[src/rtl/dma_copy_pkg.sv]
// Shared types and register map for the dma_copy word-copy engine.
// Build with DMA_COPY_IRQ_EN defined to enable the completion interrupt.
package dma_copy_pkg;

  typedef enum logic [1:0] {
    IDLE,
    RD,
    WR,
    FIN
  } dma_state_t;

  localparam logic [1:0] DMA_REG_SRC  = 2'd0;
  localparam logic [1:0] DMA_REG_DST  = 2'd1;
  localparam logic [1:0] DMA_REG_CNT  = 2'd2;
  localparam logic [1:0] DMA_REG_CTRL = 2'd3;

  localparam int CTRL_GO     = 0;
  localparam int CTRL_CLR    = 1;
  localparam int CTRL_IRQ_EN = 2;

  localparam int STAT_BUSY   = 0;
  localparam int STAT_DONE   = 1;
  localparam int STAT_IRQ_EN = 2;

  function automatic logic [31:0] status_word(
    input logic busy,
    input logic done,
    input logic irq_en
  );
    logic [31:0] s;
    s = '0;
    s[STAT_BUSY]   = busy;
    s[STAT_DONE]   = done;
    s[STAT_IRQ_EN] = irq_en;
    return s;
  endfunction

endpackage

[src/rtl/dma_copy_regs.sv]
// CPU-visible register file of dma_copy: SRC/DST/CNT, CTRL decode, read mux.
// irq_en is only stored when DMA_COPY_IRQ_EN is defined.
module dma_copy_regs
  import dma_copy_pkg::*;
#(
  parameter int AW = 9,
  parameter int CW = 8
) (
  input  logic          clock,
  input  logic          reset,
  input  logic [1:0]    a,
  input  logic          we,
  input  logic [31:0]   wd,
  input  logic          busy,
  input  logic          done,
  input  logic          src_inc,
  input  logic          dst_inc,
  input  logic          cnt_dec,
  output logic [31:0]   rd,
  output logic [AW-1:0] src,
  output logic [AW-1:0] dst,
  output logic [CW-1:0] cnt,
  output logic          irq_en,
  output logic          go_wr,
  output logic          clr_wr
);

  localparam logic [AW-1:0] STEP = AW'(4);

  logic [AW-1:0] src_q, src_d;
  logic [AW-1:0] dst_q, dst_d;
  logic [CW-1:0] cnt_q, cnt_d;
  logic          wr_ok;
  logic          ctrl_wr;

  assign wr_ok   = we & ~busy;
  assign ctrl_wr = we && (a == DMA_REG_CTRL);
  assign go_wr   = ctrl_wr & wd[CTRL_GO];
  assign clr_wr  = ctrl_wr & wd[CTRL_CLR];

  always_comb begin
    src_d = src_q;
    dst_d = dst_q;
    cnt_d = cnt_q;
    if (wr_ok && a == DMA_REG_SRC)
      src_d = {wd[AW-1:2], 2'b00};
    else if (src_inc)
      src_d = src_q + STEP;
    if (wr_ok && a == DMA_REG_DST)
      dst_d = {wd[AW-1:2], 2'b00};
    else if (dst_inc)
      dst_d = dst_q + STEP;
    if (wr_ok && a == DMA_REG_CNT)
      cnt_d = wd[CW-1:0];
    else if (cnt_dec)
      cnt_d = cnt_q - CW'(1);
  end

  always_ff @(posedge clock) begin
    if (reset) begin
      src_q <= '0;
      dst_q <= '0;
      cnt_q <= '0;
    end else begin
      src_q <= src_d;
      dst_q <= dst_d;
      cnt_q <= cnt_d;
    end
  end

`ifdef DMA_COPY_IRQ_EN
  logic irq_en_q, irq_en_d;

  always_comb begin
    irq_en_d = irq_en_q;
    if (ctrl_wr)
      irq_en_d = wd[CTRL_IRQ_EN];
  end

  always_ff @(posedge clock) begin
    if (reset)
      irq_en_q <= 1'b0;
    else
      irq_en_q <= irq_en_d;
  end

  assign irq_en = irq_en_q;
`else
  assign irq_en = 1'b0;
`endif

  always_comb begin
    rd = '0;
    unique case (a)
      DMA_REG_SRC:  rd = 32'(src_q);
      DMA_REG_DST:  rd = 32'(dst_q);
      DMA_REG_CNT:  rd = 32'(cnt_q);
      DMA_REG_CTRL: rd = status_word(busy, done, irq_en);
    endcase
  end

  assign src = src_q;
  assign dst = dst_q;
  assign cnt = cnt_q;

  logic unused_wd;
  assign unused_wd = ^wd;

endmodule

[src/rtl/dma_copy.sv]
// Word-copy DMA engine: CPU register slave, dmem master, RD/WR copy FSM.
// Define DMA_COPY_IRQ_EN for the registered transfer-complete interrupt.
module dma_copy
  import dma_copy_pkg::*;
#(
  parameter int AW = 9,
  parameter int CW = 8
) (
  input  logic          clock,
  input  logic          reset,
  input  logic [1:0]    a,
  input  logic          we,
  input  logic [31:0]   wd,
  output logic [31:0]   rd,
  input  logic          m_gnt,
  output logic          m_req,
  output logic [AW-1:0] m_addr,
  output logic          m_we,
  output logic [31:0]   m_wd,
  input  logic [31:0]   m_rd,
  output logic          irq
);

  dma_state_t    state_q, state_d;
  logic [31:0]   data_q, data_d;
  logic          done_q, done_d;
  logic          busy;
  logic          src_inc, dst_inc, cnt_dec;
  logic          go_wr, clr_wr, irq_en;
  logic [AW-1:0] src, dst;
  logic [CW-1:0] cnt;

  assign busy = (state_q == RD) || (state_q == WR);

  dma_copy_regs #(
    .AW(AW),
    .CW(CW)
  ) u_regs (
    .clock  (clock),
    .reset  (reset),
    .a      (a),
    .we     (we),
    .wd     (wd),
    .busy   (busy),
    .done   (done_q),
    .src_inc(src_inc),
    .dst_inc(dst_inc),
    .cnt_dec(cnt_dec),
    .rd     (rd),
    .src    (src),
    .dst    (dst),
    .cnt    (cnt),
    .irq_en (irq_en),
    .go_wr  (go_wr),
    .clr_wr (clr_wr)
  );

  always_comb begin
    state_d = state_q;
    data_d  = data_q;
    done_d  = done_q;
    src_inc = 1'b0;
    dst_inc = 1'b0;
    cnt_dec = 1'b0;
    unique case (state_q)
      IDLE: begin
        if (go_wr) begin
          done_d  = 1'b0;
          state_d = (cnt != '0) ? RD : FIN;
        end else if (clr_wr) begin
          done_d = 1'b0;
        end
      end
      RD: begin
        if (m_gnt) begin
          data_d  = m_rd;
          src_inc = 1'b1;
          state_d = WR;
        end
      end
      WR: begin
        if (m_gnt) begin
          dst_inc = 1'b1;
          cnt_dec = 1'b1;
          state_d = (cnt == CW'(1)) ? FIN : RD;
        end
      end
      FIN: begin
        done_d  = 1'b1;
        state_d = IDLE;
      end
      default: state_d = IDLE;
    endcase
  end

  always_ff @(posedge clock) begin
    if (reset) begin
      state_q <= IDLE;
      data_q  <= '0;
      done_q  <= 1'b0;
    end else begin
      state_q <= state_d;
      data_q  <= data_d;
      done_q  <= done_d;
    end
  end

  always_comb begin
    m_req  = 1'b0;
    m_addr = '0;
    m_we   = 1'b0;
    m_wd   = '0;
    unique case (state_q)
      RD: begin
        m_req  = 1'b1;
        m_addr = src;
      end
      WR: begin
        m_req  = 1'b1;
        m_addr = dst;
        // no write may land on the reset edge
        m_we   = m_gnt & ~reset;
        m_wd   = data_q;
      end
      default: ;
    endcase
  end

`ifdef DMA_COPY_IRQ_EN
  logic irq_q, irq_d;

  assign irq_d = done_q & irq_en & ~(go_wr | clr_wr);

  always_ff @(posedge clock) begin
    if (reset)
      irq_q <= 1'b0;
    else
      irq_q <= irq_d;
  end

  assign irq = irq_q;
`else
  logic unused_irq_en;
  assign unused_irq_en = irq_en;
  assign irq = 1'b0;
`endif

endmodule
[config.mk]
export PLATFORM = asap7
export DESIGN_NAME = dma_copy
export DESIGN_NICKNAME = d
export VERILOG_FILES = /design/src/rtl/dma_copy_pkg.sv /design/src/rtl/dma_copy_regs.sv /design/src/rtl/dma_copy.sv
export SDC_FILE = /design/constraint.sdc
export NUM_CORES = 1
export LEC_CHECK = 0
export BUFFER_PORTS_ARGS = -buffer_cell BUFx2_ASAP7_75t_R
export CORE_MARGIN = 3
export CORE_UTILIZATION = 32
export CORNER = TC
export DETAILED_ROUTE_END_ITERATION = 10
export PLACE_DENSITY = 0.65
export SETUP_SLACK_MARGIN = 30.0
export SKIP_LAST_GASP = 1
export SLEW_MARGIN = 20
export SYNTH_ARGS = -nofsm -noshare
export SYNTH_HDL_FRONTEND = slang
export SYNTH_SLANG_ARGS = --single-unit
export TNS_END_PERCENT = 20
[constraint.sdc]
# times in ps, capacitances in fF
create_clock -name clock -period 560 [get_ports clock]
set_clock_uncertainty 10 [all_clocks]
set_input_delay 28 -clock clock [delete_from_list [all_inputs] [get_ports clock]]
set_output_delay 28 -clock clock [all_outputs]
set_load 5 [all_outputs]
# --- Yosys cells after proc, flatten, opt, wreduce, memory -nomap -nowiden ---
# Cells that the tools add are included.
totals:
  ff_bits: 61
  input_bits: 70
  out_inout_bits: 76
  wordCells: 69
op_classes:
  add_sub_neg: 3
  n_eq_ne: 11
  muxes: 23
  bitwise_logic: 6
  reduce_logical: 18
op_table:
  columns: ["op", "count"]
  rows:
  - ["one-hot mux 32 bit (4 select lines)", 1]
  - ["two-way mux 9 bit", 4]
  - ["two-way mux 32 bit", 1]
  - ["adder 9 x 3 -> 9 bit (second input constant)", 2]
  - ["one-hot mux 9 bit (2 select lines)", 1]
  - ["two-way mux 8 bit", 2]
  - ["two-way mux 2 bit", 5]
  - ["== test 2 bit (second input constant)", 4]
  - ["== test 8 x 1 -> 1 bit (second input constant)", 1]
  - ["one-hot mux 2 bit (4 select lines)", 1]
  - ["nonzero test 2 bit", 4]
  - ["nonzero test 8 bit", 1]
  - ["subtractor 8 x 1 -> 8 bit (second input constant)", 1]
  - ["two-way mux 1 bit", 7]
  - ["inequality test 2 bit (second input constant)", 3]
  - ["OR reduction 2 bit", 3]
  - ["AND 1 bit", 4]
  - ["== test 2 x 1 -> 1 bit (second input constant)", 2]
  - ["logical AND 1 bit", 4]
  - ["logical NOT 2 bit", 2]
  - ["AND reduction 2 bit", 2]
  - ["inequality test 3 bit (second input constant)", 1]
  - ["AND reduction 3 bit", 1]
  - ["NOT 1 bit", 2]
  - ["2 further kinds", 2]

# --- Longest topological paths before layout ---
logic_depth:
  word_depth: 6
  ltp_mapped: 7
  mapped_depth_nobuf: 6

# --- Hierarchy ---
# A second synthesis with hierarchy kept.
unflattened:
  hier_cells: 411
  area_unflattened_um2: 49.105
by_module_without_submodules:
  columns: ["module", "instances", "cells_per_inst", "area_each_um2", "seq_area_each_um2"]
  rows:
  - ["dma_copy_regs", 1, 226, 24.611, 6.415]
  - ["dma_copy", 1, 185, 24.494, 10.206]

# --- Least setup slack after synthesis ---
# Ideal clock, no wire load.
synth_timing:
  kind: "flip-flop to output port"
  startpoint: "register state_q[1]"
  endpoint: "output m_wd[21]"
  t_arrival_ps: 238.1
  t_required_ps: 522.0
  setup_slack_ps: 283.9
  stages_incl_launch_ff: 7
  n_path_buf: 3
  cell_sequence: "DFFHQNx1 -> BUFx4f -> INVx3 -> NAND2x1 -> BUFx2 -> BUFx2 -> NOR2x1"
synth_between:
  elab_chain_cells: 2
synth_lines:
  columns: ["item", "line", "rtl"]
  rows:
  - ["start: declaration", "dma_copy.sv:24", "dma_state_t state_q, state_d;"]
  - ["start signal: assignment", "dma_copy.sv:102", "state_q <= state_d;"]
  - ["== test 2 bit", "dma_copy.sv:113", "unique case (state_q)"]
  - ["two-way mux 32 bit", "dma_copy.sv:113", null]
  - ["end: declaration", "dma_copy.sv:19", "output logic [31:0] m_wd,"]
# Every way passes these cells.

# --- Worst setup path after layout ---
layout_timing:
  startpoint: "register state_q[1]"
  endpoint: "output m_wd[14]"
# The elaborated chain is that of the path after synthesis.

==> run metrics <==
Tmin final=398 ps; worst hold path type=input pin to flop; CP Max Fanout=39; post-synthesis cell type count=32; relative slew slack=36.3%; vias per inst=6.45; startpoint types=flop; asr flop ratio synth=0%; Max IR drop VDD=0.00152 V; crit share post-route=71.1%; die height=18.1 um; Final Util=43.9%; Max Fclk=2510 MHz; first-pass GRT wire length=2050 um; final WL=1410 um; status=finished, final reports clean; wire length per cell=2.25 um; Root Buffer=BUFx4; vias=4023; Worst setup EP type=primary output; Synth top area share=35.4%; cts repair resizes=0; drt drc=0; Hold Path Depth=3; Final Hold Violating Endpoints=0; vias in the first global route=3671; worst slew pin tran=204 ps; final setup vio count=0; GRT Total Usage=4.99%; postcts setup bufs=0; Initial Utilization=33.6%; setup TNS=0 ps; DP HPWL=1040 um; Pleak=55.4 nW; drt pass-1 iters=4; area grow syn2layout=30.7%; Skew-Pair Late Insertion Delay=62 ps; pin count of the biggest net entering global routing=68; DRT iter0 DRCs=115; DIE AREA=328 um2; TritonCTS clock tree=built; max_cap viols=0; mapped cell area=47.0 um2; largest cells by area after synthesis=DFFHQNx1 (35%), OA211x2 (9.2%), NAND2x1 (8.4%); Worst-path clk slew=21 ps; CP arrival=360 ps; Die W=18.1 um; Worst R2R Path Depth=6; post-route antenna net violation count=0; pwr dens=4900 nW/um2; cts bufs inserted=9; layout cell share with drive strength beyond 1=50.9%; max-slew violations=0; RSZ-0062 raised after global routing=false; I/O Pins=146; nets@finish=603; Longest Clk Path Bufs=2; Seq/Total Area, Yosys=35.4%; # rows=43; total grt overflow=0; synthesized flop and latch total=57; Crit Path Class=flop to primary output; area leader, netlist=DFFHQNx1; Syn Area/Cell=0.126 um2; required time of the worst setup path=522 ps; Mapped Cells=374; port bufs=96; main flop type after synthesis=DFFHQNx1; Sink Count=57; core box area=140 um2; warnings from Yosys=1; H-tree depth=3; RePlAce Congestion=0.523; diode count=0
-- cells in the mapped netlist (2+ instances only) --
master / instances
OR5x1: 3
AOI211x1: 2
AO22x1: 7
AND2x2: 19
NOR2x1: 35
NAND2x1: 45
AOI21x1: 8
AOI22x1: 2
AO32x1: 2
AO21x1: 17
OAI22x1: 13
BUFx2: 50
OAI21x1: 5
INVx1: 11
AND3x1: 10
AND5x1: 2
OR2x2: 5
XNOR2x2: 3
OA211x2: 37
OR4x1: 3
AND4x1: 6
OA21x2: 15
OR3x1: 9
DFFHQNx1: 57
-- metrics by stage --
step                cells  cell area, um2  hold WS, ps  worst slack (ps)  total power [mW]
global placement      531            53.8         48.4               210             0.189
CTS                   596            59.4       0.0527               160             0.300
finish                624            61.4         4.55               162             0.301
global route          624            61.4        0.183               143             0.311
detailed placement    531            53.8         49.0               215             0.189
floorplan             399            48.1         24.9               284             0.182
-- metal layers --
metal  GRT usage (%)  wire [um]  vias up
M7                 0          0        -
M6                 0          0        0
M5              2.47        102        0
M4              3.92        241       65
M3              7.72        530      283
M2              10.8        531     2094
M1                 -          -     1581
-- where the power goes --
part | switching (mW) | internal (mW)
clock network | 0.0472 | 0.0593
registers | 0.00616 | 0.127
logic | 0.0328 | 0.0282
total | 0.0861 | 0.215
-- state kept, by name (all words and copies together), names as in the netlist --
signal,flops
u_regs.dst,7
state_q,2
data_q,32
u_regs.cnt,8
u_regs.src,7
done_q,1
-- area by class of cell --
cell class                      count  area (um2)
Tap cell                           86        2.51
Timing Repair Buffer              176        12.9
Multi-Input combinational cell    251        25.8
Tie cell                           26        1.14
Sequential cell                    57        16.6
Fill cell                         676        78.4
Clock inverter                      2       0.175
Inverter                           12       0.554
Clock buffer                       14        1.76
-- cells in the final DEF, fill, tap and decap left out, types with 3 or more instances in the layout --
master	count
DFFHQNx1	57
INVx1	11
NOR2x1	35
OAI22x1	13
OR5x1	3
BUFx10	3
OR2x2	5
OA211x2	37
AO22x1	7
BUFx2	173
AND3x1	10
OR4x1	3
AND2x2	19
OAI21x1	5
BUFx4	9
TIELOx1	26
AO21x1	17
XNOR2x2	3
OA21x2	15
OR3x1	9
AOI21x1	8
NAND2x1	45
AND4x1	6
BUFx3	3
-- kinds of logic after synthesis --
| group | Yosys count | synth area share (%) |
|---|---|---|
| and+or+nand+nor | 138 | 26.4 |
| xor gates and xnor gates | 4 | 1.37 |
| other | 1 | 0.0931 |
| AOI/OAI and AO/OA | 109 | 27.1 |
| buffers and inverters | 65 | 9.68 |
| DFF | 57 | 35.4 |
-- critical path, cell delays in order (launching register included) --
cell and delay [ps]:
DFFHQNx1 95, INVx3 25, NAND2x1 19, BUFx3 72, NOR2x1 27, BUFx2 35
-- worst paths after layout --
path	startpoint	end	slack, ps
hold reg to reg	done_q	done_q	54
setup / recovery	state_q[1]	m_wd[14]	162
hold / removal	m_rd[29]	data_q[29]	5
setup reg to reg	state_q[1]	u_regs.src[2]	222
-- repair_timing --
action,4_1_cts,5_1_grt
hold buffers,49,28
hold endpoints to repair,53,28
endpoints found under the setup margin,0,0
No activity file was read; power rests on OpenSTA's default activity.
